## src/rtl/core_pkg.sv

```systemverilog
// Shared core definitions: datapath width, bubble instruction, reset PC and fetch FSM states.
package core_pkg;

    localparam int unsigned XLEN      = 32;
    localparam logic [31:0] NOP_INSTR = 32'h0000_0013;
    localparam logic [31:0] RESET_PC  = 32'h0000_0000;

    typedef enum logic [1:0] {
        FETCH_IDLE,
        FETCH_REQ,
        FETCH_KILL
    } fetch_state_e;

endpackage

```

## src/rtl/if_id_reg.sv

```systemverilog
// IF/ID pipeline register: reset > flush > stall > misalign marker > load > bubble.
// FETCH_ALIGN_CHECK_EN adds the misalign marker input and MisalignD-style output.
module if_id_reg #(
    parameter int unsigned XLEN      = core_pkg::XLEN,
    parameter logic [31:0] NOP_INSTR = core_pkg::NOP_INSTR
) (
    input  logic            clk,
    input  logic            rst,
    input  logic            flush_i,
    input  logic            stall_i,
    input  logic            load_i,
`ifdef FETCH_ALIGN_CHECK_EN
    input  logic            misalign_i,
    output logic            misalign_o,
`endif
    input  logic [31:0]     instr_i,
    input  logic [XLEN-1:0] pc_i,
    input  logic [XLEN-1:0] pcplus4_i,
    output logic [31:0]     instr_o,
    output logic [XLEN-1:0] pc_o,
    output logic [XLEN-1:0] pcplus4_o,
    output logic            valid_o
);
    import core_pkg::*;

    logic [31:0]     instr_q;
    logic [XLEN-1:0] pc_q;
    logic [XLEN-1:0] pcplus4_q;
    logic            valid_q;
`ifdef FETCH_ALIGN_CHECK_EN
    logic            mis_q;
`endif

    always_ff @(posedge clk) begin
        if (rst) begin
            instr_q   <= NOP_INSTR;
            pc_q      <= '0;
            pcplus4_q <= '0;
            valid_q   <= 1'b0;
`ifdef FETCH_ALIGN_CHECK_EN
            mis_q     <= 1'b0;
`endif
        end else if (flush_i) begin
            // Flush keeps the PC fields so a later exception sees the last real PC.
            instr_q <= NOP_INSTR;
            valid_q <= 1'b0;
`ifdef FETCH_ALIGN_CHECK_EN
            mis_q   <= 1'b0;
`endif
        end else if (stall_i) begin
            instr_q <= instr_q;
`ifdef FETCH_ALIGN_CHECK_EN
        end else if (misalign_i) begin
            instr_q   <= NOP_INSTR;
            pc_q      <= pc_i;
            pcplus4_q <= pcplus4_i;
            valid_q   <= 1'b1;
            mis_q     <= 1'b1;
`endif
        end else if (load_i) begin
            instr_q   <= instr_i;
            pc_q      <= pc_i;
            pcplus4_q <= pcplus4_i;
            valid_q   <= 1'b1;
`ifdef FETCH_ALIGN_CHECK_EN
            mis_q     <= 1'b0;
`endif
        end else begin
            instr_q <= NOP_INSTR;
            valid_q <= 1'b0;
`ifdef FETCH_ALIGN_CHECK_EN
            mis_q   <= 1'b0;
`endif
        end
    end

    assign instr_o   = instr_q;
    assign pc_o      = pc_q;
    assign pcplus4_o = pcplus4_q;
    assign valid_o   = valid_q;
`ifdef FETCH_ALIGN_CHECK_EN
    assign misalign_o = mis_q;
`endif

endmodule

```

## src/rtl/fetch_stage.sv

```systemverilog
// Instruction fetch: PC, req/ack imem FSM with redirect-kill, feeding the IF/ID register.
// FETCH_ALIGN_CHECK_EN: misaligned redirects park fetch in IDLE and flag MisalignD.
module fetch_stage #(
    parameter int unsigned     XLEN      = core_pkg::XLEN,
    parameter logic [XLEN-1:0] RESET_PC  = core_pkg::RESET_PC,
    parameter logic [31:0]     NOP_INSTR = core_pkg::NOP_INSTR
) (
    input  logic            clk,
    input  logic            rst,
    input  logic            StallF,
    input  logic            StallD,
    input  logic            FlushD,
    input  logic            PCSrcE,
    input  logic [XLEN-1:0] PCTargetE,
    output logic            imem_req,
    output logic [XLEN-1:0] imem_addr,
    input  logic            imem_ack,
    input  logic [31:0]     imem_rdata,
    output logic            FetchWaitF,
`ifdef FETCH_ALIGN_CHECK_EN
    output logic            MisalignD,
`endif
    output logic [31:0]     InstrD,
    output logic [XLEN-1:0] PCD,
    output logic [XLEN-1:0] PCPlus4D,
    output logic            ValidD
);
    import core_pkg::*;

    localparam logic [XLEN-1:0] PC_INC = XLEN'(4);

    fetch_state_e    state_q, state_d;
    logic [XLEN-1:0] pcf_q, pcf_d;
    logic [XLEN-1:0] tgt_q, tgt_d;
    logic [XLEN-1:0] tgt_in;
    logic [XLEN-1:0] load_pc;
    logic            load_en;
    logic            req_q;
    logic            usable;

`ifdef FETCH_ALIGN_CHECK_EN
    logic hold_q, hold_d;
    logic mis_q, mis_d;
    assign tgt_in = PCTargetE;
`else
    logic unused_tgt_lsb;
    assign unused_tgt_lsb = ^PCTargetE[1:0];
    assign tgt_in = {PCTargetE[XLEN-1:2], 2'b00};
`endif

    assign usable = (state_q == FETCH_REQ) && imem_ack;

    always_comb begin
        state_d = state_q;
        pcf_d   = pcf_q;
        tgt_d   = tgt_q;
        load_en = 1'b0;
        load_pc = tgt_q;
        unique case (state_q)
            FETCH_IDLE: begin
`ifdef FETCH_ALIGN_CHECK_EN
                if (!hold_q) begin
                    state_d = FETCH_REQ;
                end else if (PCSrcE) begin
                    load_en = 1'b1;
                    load_pc = tgt_in;
                end
`else
                state_d = FETCH_REQ;
`endif
            end
            FETCH_REQ: begin
                if (imem_ack) begin
                    if (PCSrcE) begin
                        load_en = 1'b1;
                        load_pc = tgt_in;
                    end else if (!StallF) begin
                        pcf_d = pcf_q + PC_INC;
                    end
                end else if (PCSrcE) begin
                    // Address must stay put until the in-flight response returns.
                    tgt_d   = tgt_in;
                    state_d = FETCH_KILL;
                end
            end
            FETCH_KILL: begin
                if (PCSrcE) tgt_d = tgt_in;
                if (imem_ack) begin
                    load_en = 1'b1;
                    load_pc = PCSrcE ? tgt_in : tgt_q;
                end
            end
            default: state_d = FETCH_IDLE;
        endcase
        if (load_en) begin
            pcf_d   = load_pc;
            state_d = FETCH_REQ;
        end
`ifdef FETCH_ALIGN_CHECK_EN
        hold_d = hold_q;
        mis_d  = mis_q && (FlushD || StallD);
        if (load_en) begin
            hold_d = |load_pc[1:0];
            mis_d  = |load_pc[1:0];
            if (|load_pc[1:0]) state_d = FETCH_IDLE;
        end
`endif
    end

    always_ff @(posedge clk) begin
        if (rst) begin
            state_q <= FETCH_IDLE;
            pcf_q   <= RESET_PC;
            tgt_q   <= '0;
            req_q   <= 1'b0;
`ifdef FETCH_ALIGN_CHECK_EN
            hold_q  <= 1'b0;
            mis_q   <= 1'b0;
`endif
        end else begin
            state_q <= state_d;
            pcf_q   <= pcf_d;
            tgt_q   <= tgt_d;
            req_q   <= (state_d != FETCH_IDLE);
`ifdef FETCH_ALIGN_CHECK_EN
            hold_q  <= hold_d;
            mis_q   <= mis_d;
`endif
        end
    end

    assign imem_req   = req_q;
    assign imem_addr  = pcf_q;
    assign FetchWaitF = req_q && !usable;

    if_id_reg #(
        .XLEN      (XLEN),
        .NOP_INSTR (NOP_INSTR)
    ) u_if_id (
        .clk        (clk),
        .rst        (rst),
        .flush_i    (FlushD),
        .stall_i    (StallD),
        .load_i     (usable),
`ifdef FETCH_ALIGN_CHECK_EN
        .misalign_i (mis_q),
        .misalign_o (MisalignD),
`endif
        .instr_i    (imem_rdata),
        .pc_i       (pcf_q),
        .pcplus4_i  (pcf_q + PC_INC),
        .instr_o    (InstrD),
        .pc_o       (PCD),
        .pcplus4_o  (PCPlus4D),
        .valid_o    (ValidD)
    );

endmodule

```

## config.mk

```make
export PLATFORM = asap7
export DESIGN_NAME = fetch_stage
export DESIGN_NICKNAME = d
export VERILOG_FILES = /design/src/rtl/core_pkg.sv /design/src/rtl/if_id_reg.sv /design/src/rtl/fetch_stage.sv
export SDC_FILE = /design/constraint.sdc
export NUM_CORES = 1
export LEC_CHECK = 0
export BUFFER_PORTS_ARGS = -buffer_cell BUFx2_ASAP7_75t_R
export CAP_MARGIN = 15
export CORE_ASPECT_RATIO = 2
export CORE_MARGIN = 1.5
export CORE_UTILIZATION = 55
export CORNER = WC
export DETAILED_ROUTE_END_ITERATION = 7
export PLACE_DENSITY = 0.85
export SLEW_MARGIN = 15
export SYNTH_ARGS = -nofsm -noshare
export SYNTH_HDL_FRONTEND = slang
export SYNTH_HIERARCHICAL = 1
export SYNTH_MINIMUM_KEEP_SIZE = 0
export SYNTH_SLANG_ARGS = --single-unit
```

## constraint.sdc

```tcl
# times in ps, capacitances in fF
create_clock -name clk -period 1295 [get_ports clk]
set_clock_uncertainty 15 [all_clocks]
set_input_delay 259 -clock clk [delete_from_list [all_inputs] [get_ports clk]]
set_output_delay 259 -clock clk [all_outputs]
set_load 0.5 [all_outputs]
```

Yosys cells after proc, flatten, opt, wreduce, memory -nomap -nowiden. Index checks and enable logic that the tools add are counted.

Flip-flop bits (word level): 164. Bits of input ports: 71. Output and inout port bits: 131. Logic and storage cells: 49.

Add/subtract/negate cells: 1. Eq/ne operators: 5. Muxes and demuxes: 20. Bitwise logic cells: 2. Reductions and logical operators: 13.

Operators by type and width (count): $mux W32 (10); $pmux W32 S2 (1); $add A32 B3 Y32 const B (1); $reduce_bool A2 Y1 (4); $mux W2 (3); $pmux W2 S3 (1); $mux W1 (4); $ne A2 B1 Y1 const B (2); $reduce_and A4 Y1 (1); $reduce_or A2 Y1 (2); $reduce_and A3 Y1 (1); $eq A2 B1 Y1 const B (1); $eq A2 B2 Y1 const B (1); $logic_and A1 B1 Y1 (2); $logic_not A2 Y1 (1); $ne A2 B2 Y1 const B (1); $not A1 Y1 (2); $pmux W1 S2 (1); $reduce_and A2 Y1 (1); $logic_not A1 Y1 (1).

Longest topological paths before layout. Gate-level depths: netlist of run 1.

Depth in word-level cells: 6. Mapped depth: 9. Mapped depth without buffers: 7.

Modules after synthesis. Netlist of run 1, hierarchy kept.

Modules (own cells, without submodules): if_id_reg (times used 1, cells each 467, area an instance 65.143 um^2); fetch_stage (times used 1, cells each 488, area an instance 60.040 um^2).

Worst setup path before layout of run 1. Ideal clock, no wire load.

Kind: input port to output port. Start point: input imem_ack. End point: output FetchWaitF. Arrival time: 341.5 ps. Setup slack: 679.5 ps. Cell stages on the path: 3. Cells stage by stage: AND3x1 BUFx2 NOR2x1.

Word-level cells in the longest chain between the ends: 3.

RTL lines: start: declaration (RTL line fetch_stage.sv:17) `input logic imem_ack,`; $logic_and A1 B1 Y1 (RTL line fetch_stage.sv:51) `assign usable = (state_q == FETCH_REQ) && imem_ack;`; via usable (RTL line fetch_stage.sv:39) `logic usable;`; $logic_not A1 Y1 (RTL line fetch_stage.sv:134) `assign FetchWaitF = req_q && !usable;`; $logic_and A1 B1 Y1 (RTL line fetch_stage.sv:134); end: declaration (RTL line fetch_stage.sv:19) `output logic FetchWaitF,`.

The timed path passes the listed nets, and every way through them passes these cells.

Worst setup path after layout of run 1.
Start point: input imem_ack. End point: output FetchWaitF.

Word-level cells in the longest chain between the ends: 3.

RTL lines (RTL line): $logic_and A1 B1 Y1 (fetch_stage.sv:51); $logic_not A1 Y1 (fetch_stage.sv:134); $logic_and A1 B1 Y1 (fetch_stage.sv:134).

Every way passes these cells.

==> flow_summary_export.csv, run 1 <==
group,metric,value,unit
cts,clk_path_buf_depth,2,
flow_run,drv_cap,0,
synthesis,ys_top_cells_by_area,"DFFHQNx1, AOI221x1, NOR2x1, BUFx2, OA21x2",
synthesis,ys_ff_latch,164,
cts,cts_tree,"built",
placement,dp_cells,1211,
worst_setup_path,r2r_cells,6,
cts,htree_levels,4,
drt,first_iter_violations,184,
cts,cts_setup_buffers,0,
floorplan,start_util,0.5588,
worst_hold_path,hold_path_class,"reg2reg",
worst_setup_path,crit_path_end,"FetchWaitF",
synthesis,syn-num-nets,1026,
synthesis,yosysSeqAreaShare,0.3820,
synthesis,synth_area_leader_cell,"DFFHQNx1",
final_layout,drive_gt1_frac,0.3781,
cts,cts_resized,0,
final_layout,synthToLayoutAreaGrowth,12.72,%
global_route,grt-ovfl-total,0,
floorplan,dieWidth,13.67,um
timing,fin_crit,776.0,ps
run_status,outcome,"finished, final reports clean",
drt,m3WireLength,1.341,mm
drt,wl_per_cell,2.202,um
timing,grt_setup_unrepaired,"false",
timing,drv_slew,0,
global_route,grt_max_degree,65,
synthesis,avgSynthCellArea,0.1311,um^2
drt,viasPerCell,6.909,
drt,wirelength,2.737,mm
final_layout,n_antenna_cell,0,
timing,max_slew.worst_pin.slew,239.7,ps
timing,setup_tns,0,ps
global_route,grt_pass1_wl,4.184,mm
cts,clkLatencyLatePin,125,ps
synthesis,syn_inst,955,
floorplan,rows,78,
placement,gp_congestion,0.5480,
floorplan,core_area,224.0,um^2
timing,setup_viol_count_final,0,
floorplan,ios,202,
synthesis,synth_area,125.2,um^2
cts,clkSinkCount,164,
global_route,grt_pass1_vias,7924,
final_layout,final_nets,1145,
final_layout,layout_commonest_cell,"BUFx2",
cts,cts.clk_slew.worst_paths,23,ps
drt,drcViolationCount,0,
drt,first_pass_iters,3,
placement,place_area,135.5,um^2
final_layout,fillers,1176,
worst_setup_path,startpoint_type,"input pin",
cts,cts_hold_buffers,0,
cts,clockRootBuffer,"BUFx4",
final_layout,stdcell_area,141.1,um^2
drt,dr_wl_m4,293,um
worst_setup_path,r2r_start,"state_q[0]",
global_route,grt_use_total,0.09753,
drt,drtAntennaViolNets,0,
worst_setup_path,crit_type,"in2out",
floorplan,die_area,332.6,um^2
pwr,p_per_area,1916,mW/mm^2
synthesis,synth_warnings,33,
worst_setup_path,reg2reg_to,"u_if_id/pcplus4_o[20]",
timing,hold_slack,75.25,ps
timing,fmax,1289,MHz
floorplan,die_h,24.33,um
worst_setup_path,arrival,502,ps
worst_setup_path,r2r_slack,620,ps
drt,wl_m2,981,um
drt,vias,8588,
timing,hold_viol_final,0,
pwr,p_leak,1839,nW
placement,dp_hpwl,2.076,mm
timing,fin_crit_sh,0.5993,
cts,cts_buffers,17,
final_layout,finalNonFillerCells,1243,
pwr,ir_drop,1669,uV
synthesis,synth_top_area_frac,0.3820,
timing,slew_headroom,0.2510,
final_layout,final_cell_mix,"BUFx2, DFFHQNx1, INVx1",
worst_setup_path,startpoint,"imem_ack",
synthesis,yosysUniqueCellTypes,34,
worst_setup_path,worstPathMaxFanout,32,
worst_setup_path,cp.required,1021,ps
placement,port_buffers,199,
worst_setup_path,crit_path_end_kind,"output pin",
[kinds of logic after synthesis]
logic type,Yosys count,share of synthesized area
flip-flops,164,0.3820
AND/OR/NAND/NOR,271,0.1942
AO/OA/AOI/OAI,246,0.2749
XOR/XNOR,14,0.01805
buffers and inverters,260,0.1309
[power breakdown]
| part | switching, W | total [W] | internal, W | leakage [nW] |
|---|---|---|---|---|
| clock network | 0.0000430 | 0.000110 | 0.0000666 | 112 |
| registers | 0.00000345 | 0.000128 | 0.000124 | 426 |
| logic | 0.0000171 | 0.0000326 | 0.0000142 | 1300 |
| total | 0.0000635 | 0.000270 | 0.000205 | 1840 |
[registers in the layout, indices dropped and copies added, names as in the netlist]
signal and cells:
tgt_q 32, u_if_id/valid_o 1, u_if_id/pcplus4_o 32, u_if_id/pc_o 32
u_if_id/instr_o 32, imem_req 1, state_q 2, imem_addr 32
[how the worst min path moves through the flow]
stage,from,to,slack (ps),cells past startpoint
floorplan,u_if_id/pc_o[31],u_if_id/pc_o[31],71,1
global placement,tgt_q[1],tgt_q[1],74,2
detailed placement,u_if_id/pc_o[27],u_if_id/pc_o[27],73,1
CTS,tgt_q[1],tgt_q[1],75,2
global route,u_if_id/pcplus4_o[5],u_if_id/pcplus4_o[5],78,1
finish,u_if_id/pc_o[14],u_if_id/pc_o[14],75,1
[critical path: stages]
cell,delay [ps]
BUFx2,32
AND3x1,39
BUFx2,95
NOR2x1,38
BUFx2,38
[cell usage after synthesis]
| master | instances |
|---|---|
| OR2x2 | 4 |
| BUFx12f | 7 |
| OA222x2 | 1 |
| BUFx6f | 3 |
| INVx1 | 146 |
| AO32x1 | 6 |
| XNOR2x1 | 1 |
| NAND2x1 | 67 |
| OA22x2 | 2 |
| DFFHQNx1 | 164 |
| AO21x1 | 12 |
| OA221x2 | 2 |
| BUFx2 | 94 |
| OR4x1 | 13 |
| OA211x2 | 33 |
| OR3x1 | 19 |
| OAI22x1 | 20 |
| NOR3x1 | 2 |
| AND5x1 | 1 |
| AOI22x1 | 1 |
| AOI21x1 | 14 |
| OR5x1 | 8 |
| AO22x2 | 3 |
| AND3x1 | 37 |
| OA31x2 | 1 |
| BUFx3 | 10 |
| NOR2x1 | 81 |
| AOI221x1 | 65 |
| OA21x2 | 66 |
| XOR2x2 | 1 |
| AND2x2 | 39 |
| OAI21x1 | 7 |
| XNOR2x2 | 12 |
| AO22x1 | 13 |
[through the flow]
step / util / setup slack (ps) / total power, W
floorplan: - / 679.5 / 0.0001585
global placement: 0.6048 / 486.8 / 0.0001642
detailed placement: 0.6048 / 481.4 / 0.0001646
CTS: 0.6298 / 517.4 / 0.0002715
global route: 0.6298 / 505.2 / 0.0002771
finish: 0.6298 / 519.0 / 0.0002704
[area by class of cell]
class	instances	area [um^2]	area share
multi-input cells	531	60.97	0.4321
well taps	156	4.549	0.03224
clock buffers	28	5.322	0.03771
inverters	146	6.401	0.04536
clock inverters	4	0.2916	0.002067
flip-flops and latches	164	47.82	0.3389
repair buffers	214	15.75	0.1116
[per-layer routing]
layer / GRT usage / vias to the layer above / share of wire
M7: 0 / - / 0
M6: 0 / 0 / 0
M5: 0.03598 / 0 / 0.043
M4: 0.03675 / 88 / 0.11
M3: 0.1978 / 429 / 0.49
M2: 0.2060 / 4640 / 0.36
M1: - / 3431 / -
Power figures use the tool's default switching activity.
==> inputs of run 2 (changes only) <==
clock period = 790 ps   (was 1295 ps; I/O delays follow)
==> run 2 against run 1 <==
Net effect: utilization up 0.21 points; first-iteration DRC count rose by 1.1%; total power is 67% higher.
==> flow_summary_export.csv, run 2 (same netlist as run 1, synthesis figures left out) <==
group,metric,value,unit
run_status,outcome,"finished, final reports clean",
worst_setup_path,r2r_cells,7,
worst_setup_path,r2r_slack,195,ps
worst_hold_path,min_from,"PCTargetE[22]",
worst_setup_path,r2r_start,"imem_addr[2]",
floorplan,rows,78,
cts,cts.clk_slew.worst_paths,24,ps
placement,gp_congestion,0.5478,
cts,clockRootBuffer,"BUFx4",
drt,first_pass_iters,4,
worst_setup_path,arrival,675,ps
worst_setup_path,critical_path.top_delay_family,"simple AND/OR/NAND/NOR gates",
timing,drv_slew,0,
drt,wirelength,2.756,mm
worst_setup_path,reg2reg_to,"u_if_id/pcplus4_o[27]",
timing,setup_viol_count_final,0,
drt,viasPerCell,7.009,
drt,drtAntennaViolNets,0,
pwr,p_leak,1855,nW
timing,setup_tns,0,ps
cts,clkLatencyLatePin,127,ps
final_layout,fillers,1158,
timing,slew_headroom,0.2152,
drt,first_iter_violations,186,
floorplan,die_h,24.33,um
worst_setup_path,worstPathMaxFanout,12,
global_route,grt_pass1_wl,4.208,mm
final_layout,final_cell_mix,"BUFx2, DFFHQNx1, INVx1",
worst_hold_path,whs_path_depth,2,
worst_setup_path,crit_chain,"OR5x1 -> OR4x1 -> OR3x1 -> OAI21x1 -> AND2x2 -> NOR2x1 -> AOI221x1",
cts,clk_path_buf_depth,2,
floorplan,core_area,224.0,um^2
floorplan,dieWidth,13.67,um
drt,drcViolationCount,0,
global_route,grt_use_total,0.09857,
drt,wl_per_cell,2.217,um
cts,htree_levels,4,
cts,cts_setup_buffers,0,
global_route,grt_max_degree,65,
timing,fin_crit,595.5,ps
floorplan,start_util,0.5588,
global_route,grt_pass1_vias,7949,
cts,cts_buffers,17,
final_layout,n_antenna_cell,0,
timing,fin_crit_sh,0.7538,
cts,clkSinkCount,164,
final_layout,final_util,0.6320,
final_layout,layout_commonest_cell,"BUFx2",
worst_setup_path,cp.required,870,ps
pwr,p_per_area,3186,mW/mm^2
pwr,ir_drop,2647,uV
cts,cts_resized,0,
timing,max_slew.worst_pin.slew,251.1,ps
flow_run,drv_cap,0,
worst_setup_path,startpoint_type,"register",
worst_hold_path,hold_path_class,"in2reg",
floorplan,die_area,332.6,um^2
worst_setup_path,crit_type,"reg2reg",
placement,port_buffers,199,
cts,cts_hold_buffers,0,
cts,cts_tree,"built",
timing,fmax,1679,MHz
floorplan,ios,202,
worst_hold_path,holdPathEnd,"tgt_q[22]",
drt,vias,8712,
worst_setup_path,path_buf_inv,0,
worst_setup_path,cp_slowest_cell,"OR4x1",
worst_setup_path,max_stage_delay,127,ps
worst_setup_path,crit_path_end_kind,"register",
final_layout,drive_gt1_frac,0.3781,
placement,dp_hpwl,2.080,mm
global_route,grt-ovfl-total,0,
final_layout,final_nets,1145,
final_layout,synthToLayoutAreaGrowth,13.10,%
timing,grt_setup_unrepaired,"false",
timing,hold_viol_final,0,
==> run 2: changes by cell type in the layout (fill, tap and decap cells not counted) <==
cell / change
INVx5: +2
INVx3: +2
BUFx10: -3
BUFx24: +2
BUFx6f: +1
BUFx5: +1
BUFx4f: -2
BUFx3: +4
BUFx2: -7
==> run 2: per-stage QoR <==
stage / cell area (um^2) / total power (W) / setup slack, ps / std cells / hold WS, ps
after global placement: 135.7 / 0.0002683 / 211.2 / 1211 / 74.22
after global routing: 141.6 / 0.0004614 / 179.1 / 1243 / 58.01
after detailed placement: 135.7 / 0.0002689 / 208.3 / 1211 / 72.98
after CTS: 141.6 / 0.0004527 / 200.1 / 1243 / 62.64
after floorplan: 125.2 / 0.0002588 / 283.8 / 955 / 70.83
final: 141.6 / 0.0004511 / 194.5 / 1243 / 67.76
==> run 2: area by class of cell <==
type / instances / area [um^2] / area share
Clock buffer: 24 / 5.278 / 0.03728
Clock inverter: 8 / 0.6415 / 0.004531
Inverter: 146 / 6.401 / 0.04521
Multi-Input combinational cell: 531 / 60.97 / 0.4306
Sequential cell: 164 / 47.82 / 0.3378
Tap cell: 156 / 4.549 / 0.03213
Timing Repair Buffer: 214 / 15.92 / 0.1125
==> run 2: routing by layer <==
layer / share of wire / routed length (um) / GRT usage / vias to the layer above
M7: 0 / 0 / 0 / -
M6: 0 / 0 / 0 / 0
M5: 0.037 / 102 / 0.03205 / 0
M4: 0.11 / 305 / 0.03844 / 91
M3: 0.49 / 1358 / 0.1996 / 524
M2: 0.36 / 989 / 0.2116 / 4665
M1: - / - / - / 3432
==> run 2: worst max path at each step <==
stage | from | to | slack [ps] | cells past startpoint
floorplan | imem_addr[2] | u_if_id/pcplus4_o[19] | 284 | 9
global placement | imem_addr[2] | u_if_id/pcplus4_o[27] | 211 | 7
detailed placement | imem_addr[2] | u_if_id/pcplus4_o[27] | 208 | 7
CTS | imem_addr[2] | u_if_id/pcplus4_o[27] | 200 | 7
global route | imem_addr[2] | u_if_id/pcplus4_o[27] | 179 | 7
finish | imem_addr[2] | u_if_id/pcplus4_o[27] | 195 | 7
==> run 2: where the power goes <==
group           total, W  internal, W  switching, W  leakage (nW)
Combinational  0.0000529    0.0000235     0.0000281          1310
Sequential      0.000210     0.000204    0.00000567           426
Clock           0.000189     0.000114     0.0000743           120
==> run 2: worst reg2reg max path: stages (launching register included) <==
cell and delay, ps:
DFFHQNx1 123, OR5x1 118, OR4x1 129, OR3x1 74, OAI21x1 24, AND2x2 38
NOR2x1 17, AOI221x1 27
==> inputs of run 3 (changes only) <==
ABC_AREA = 1   (was unset)
PLACE_DENSITY = 0.84   (was 0.85)
clock period = 604 ps   (was 790 ps; I/O delays follow)
==> run 3 against run 2 <==
Net effect: utilization rose by 1.1 points; synthesized cell count up 11%; sequential power is 34% higher; worst hold slack worse by 45 ps; final cell count grew 11%; sequential share of layout area shrank 3.6 points; via count up 5.1%; total power up 55%; sequential cell count stayed put; global-route usage hardly changed.
==> flow_summary_export.csv, run 3 <==
group,metric,value,unit
synthesis,synth_area,137.1,um^2
worst_setup_path,cp.required,673,ps
run_status,outcome,"finished, final reports clean",
synthesis,yosysSeqAreaShare,0.3488,
cts,clkSinkCount,164,
floorplan,start_util,0.5567,
cts,cts_tree,"built",
cts,clk_path_buf_depth,2,
cts,cts_buffers,17,
placement,dp_cells,1342,
cts,cts_setup_buffers,0,
synthesis,yosysUniqueCellTypes,29,
floorplan,core_area,246.3,um^2
synthesis,synth_fa_ha_area_frac,0,
floorplan,die_h,25.33,um
global_route,grtUsagem2,0.2048,
worst_hold_path,min_from,"imem_rdata[18]",
drt,first_pass_iters,4,
drt,first_iter_violations,204,
synthesis,synth_top_area_frac,0.3488,
synthesis,synthSimpleGateAreaFrac,0.2481,
synthesis,ys_ff_latch,164,
worst_setup_path,startpoint_type,"register",
final_layout,layout_commonest_cell,"BUFx2",
synthesis,synth_compound_area_frac,0.2716,
drt,drtAntennaViolNets,0,
worst_setup_path,reg2reg_to,"u_if_id/pcplus4_o[24]",
synthesis,synth_area_leader_cell,"DFFHQNx1",
drt,drcViolationCount,0,
synthesis,syn_inst,1063,
drt,wirelength,2.866,mm
synthesis,synthTopCellsByCount,"DFFHQNx1, INVx1, NOR2x1, AOI21x1, NAND2x1",
final_layout,final_nets,1268,
global_route,grt_use_total,0.09816,
timing,hold_viol_final,0,
final_layout,final_cell_mix,"BUFx2, DFFHQNx1, INVx1",
synthesis,synthArstFlopShare,0,
timing,fin_crit_sh,0.8323,
timing,drv_slew,0,
synthesis,yosys.area_share.xor_xnor,0.01882,
synthesis,synth_comb_area_leader,"compound AO/OA/AOI/OAI gates",
worst_setup_path,worstPathMaxFanout,7,
final_layout,finalNonFillerCells,1374,
timing,setup_tns,0,ps
global_route,top_usage_layer,"M3",
flow_run,drv_cap,0,
placement,dp_hpwl,2.276,mm
global_route,grt_pass1_wl,4.474,mm
synthesis,ys.flop_type,"DFFHQNx1",
cts,htree_levels,4,
worst_hold_path,holdPathEnd,"u_if_id/instr_o[18]",
synthesis,ys_top_cells_by_area,"DFFHQNx1, NAND3x1, AOI21x1, OAI21x1, NOR2x1",
synthesis,syn-num-nets,1134,
floorplan,rows,82,
timing,max_slew.worst_pin.slew,248.0,ps
pwr,p_leak,1916,nW
global_route,grt-ovfl-total,0,
cts,clockRootBuffer,"BUFx8",
synthesis,synth_warnings,33,
cts,cts_resized,0,
placement,port_buffers,199,
floorplan,ios,202,
pwr,p_per_area,4427,mW/mm^2
timing,fmax,1989,MHz
timing,slew_headroom,0.2250,
final_layout,synthToLayoutAreaGrowth,15.44,%
worst_setup_path,r2r_cells,9,
cts,clkLatencyLatePin,116,ps
worst_setup_path,crit_type,"reg2reg",
synthesis,yosysMostFrequentCell,"DFFHQNx1",
drt,wl_per_cell,2.086,um
global_route,use_m3,0.2069,
pwr,ir_drop,5801,uV
final_layout,n_antenna_cell,0,
floorplan,dieWidth,14.16,um
worst_hold_path,hold_path_class,"in2reg",
global_route,grt_pass1_vias,8546,
floorplan,die_area,358.7,um^2
final_layout,drive_gt1_frac,0.2851,
placement,gp_congestion,0.5632,
cts,cts_hold_buffers,0,
worst_setup_path,r2r_start,"imem_addr[2]",
timing,grt_setup_unrepaired,"false",
global_route,use_m4,0.03574,
drt,viasPerCell,6.664,
worst_hold_path,whs_path_depth,3,
drt,vias,9156,
cts,cts.clk_slew.worst_paths,19,ps
worst_setup_path,r2r_slack,101,ps
global_route,grt_max_degree,65,
synthesis,avgSynthCellArea,0.1290,um^2
timing,setup_viol_count_final,0,
worst_setup_path,crit_path_end_kind,"register",
timing,fin_crit,502.7,ps
worst_setup_path,arrival,571,ps
-- run 3: worst max-delay path by stage --
stage / start / end / slack [ps] / cells after the start
3_5_place_dp: imem_ack / u_if_id/instr_o[23] / 78 / 9
2_1_floorplan: imem_addr[2] / u_if_id/pcplus4_o[24] / 165 / 9
4_1_cts: state_q[0] / FetchWaitF / 105 / 3
5_1_grt: imem_addr[2] / u_if_id/pcplus4_o[24] / 91 / 9
6_report: imem_addr[2] / u_if_id/pcplus4_o[24] / 101 / 9
3_3_place_gp: imem_ack / u_if_id/instr_o[16] / 80 / 9
-- run 3: stage by stage --
stage / setup WS [ps] / utilization / hold WS (ps) / area [um^2] / total power, W
2_1_floorplan: 164.5 / - / 60.06 / 137.1 / 0.0003695
3_3_place_gp: 79.66 / 0.6090 / 61.80 / 150.0 / 0.0003782
3_5_place_dp: 77.71 / 0.6090 / 63.34 / 150.0 / 0.0003793
4_1_cts: 105.4 / 0.6427 / 21.49 / 158.3 / 0.0007041
5_1_grt: 90.96 / 0.6427 / 18.05 / 158.3 / 0.0007183
6_report: 101.3 / 0.6427 / 22.96 / 158.3 / 0.0007007
-- run 3: worst max-delay path: stages, from the launching register on --
cell	delay, ps
DFFHQNx1	120
NOR2x2	55
NAND2x1	37
NOR2x1	44
NAND2x2	54
INVx1	35
NAND2x1	31
AND2x2	37
NAND3x1	17
AOI21x1	22
-- run 3: routing by layer --
layer / vias to the layer above / routed length [um]
M7: - / 0
M4: 92 / 267
M2: 4924 / 1025
M1: 3697 / -
M6: 0 / 0
M3: 443 / 1482
M5: 0 / 92
-- run 3: cell families after synthesis --
logic type	count (synthesis)
xor+xnor	16
compound gates	310
simple gates	316
flops	164
buf+inv	257
-- run 3: report_power, final --
group | switching [W] | internal, W | total [W]
registers | 0.00000939 | 0.000271 | 0.000281
logic | 0.0000549 | 0.0000350 | 0.0000913
clock network | 0.000104 | 0.000224 | 0.000329
total | 0.000168 | 0.000530 | 0.000701
-- run 3: area by class of cell --
class | count | area, um^2
fill | 1280 | 88.00
clock inverter | 1 | 0.07290
clock buffer | 31 | 8.209
multi-input combinational | 642 | 73.83
inverter | 153 | 6.794
tap | 164 | 4.782
timing repair buffer | 219 | 16.77
sequential | 164 | 47.82
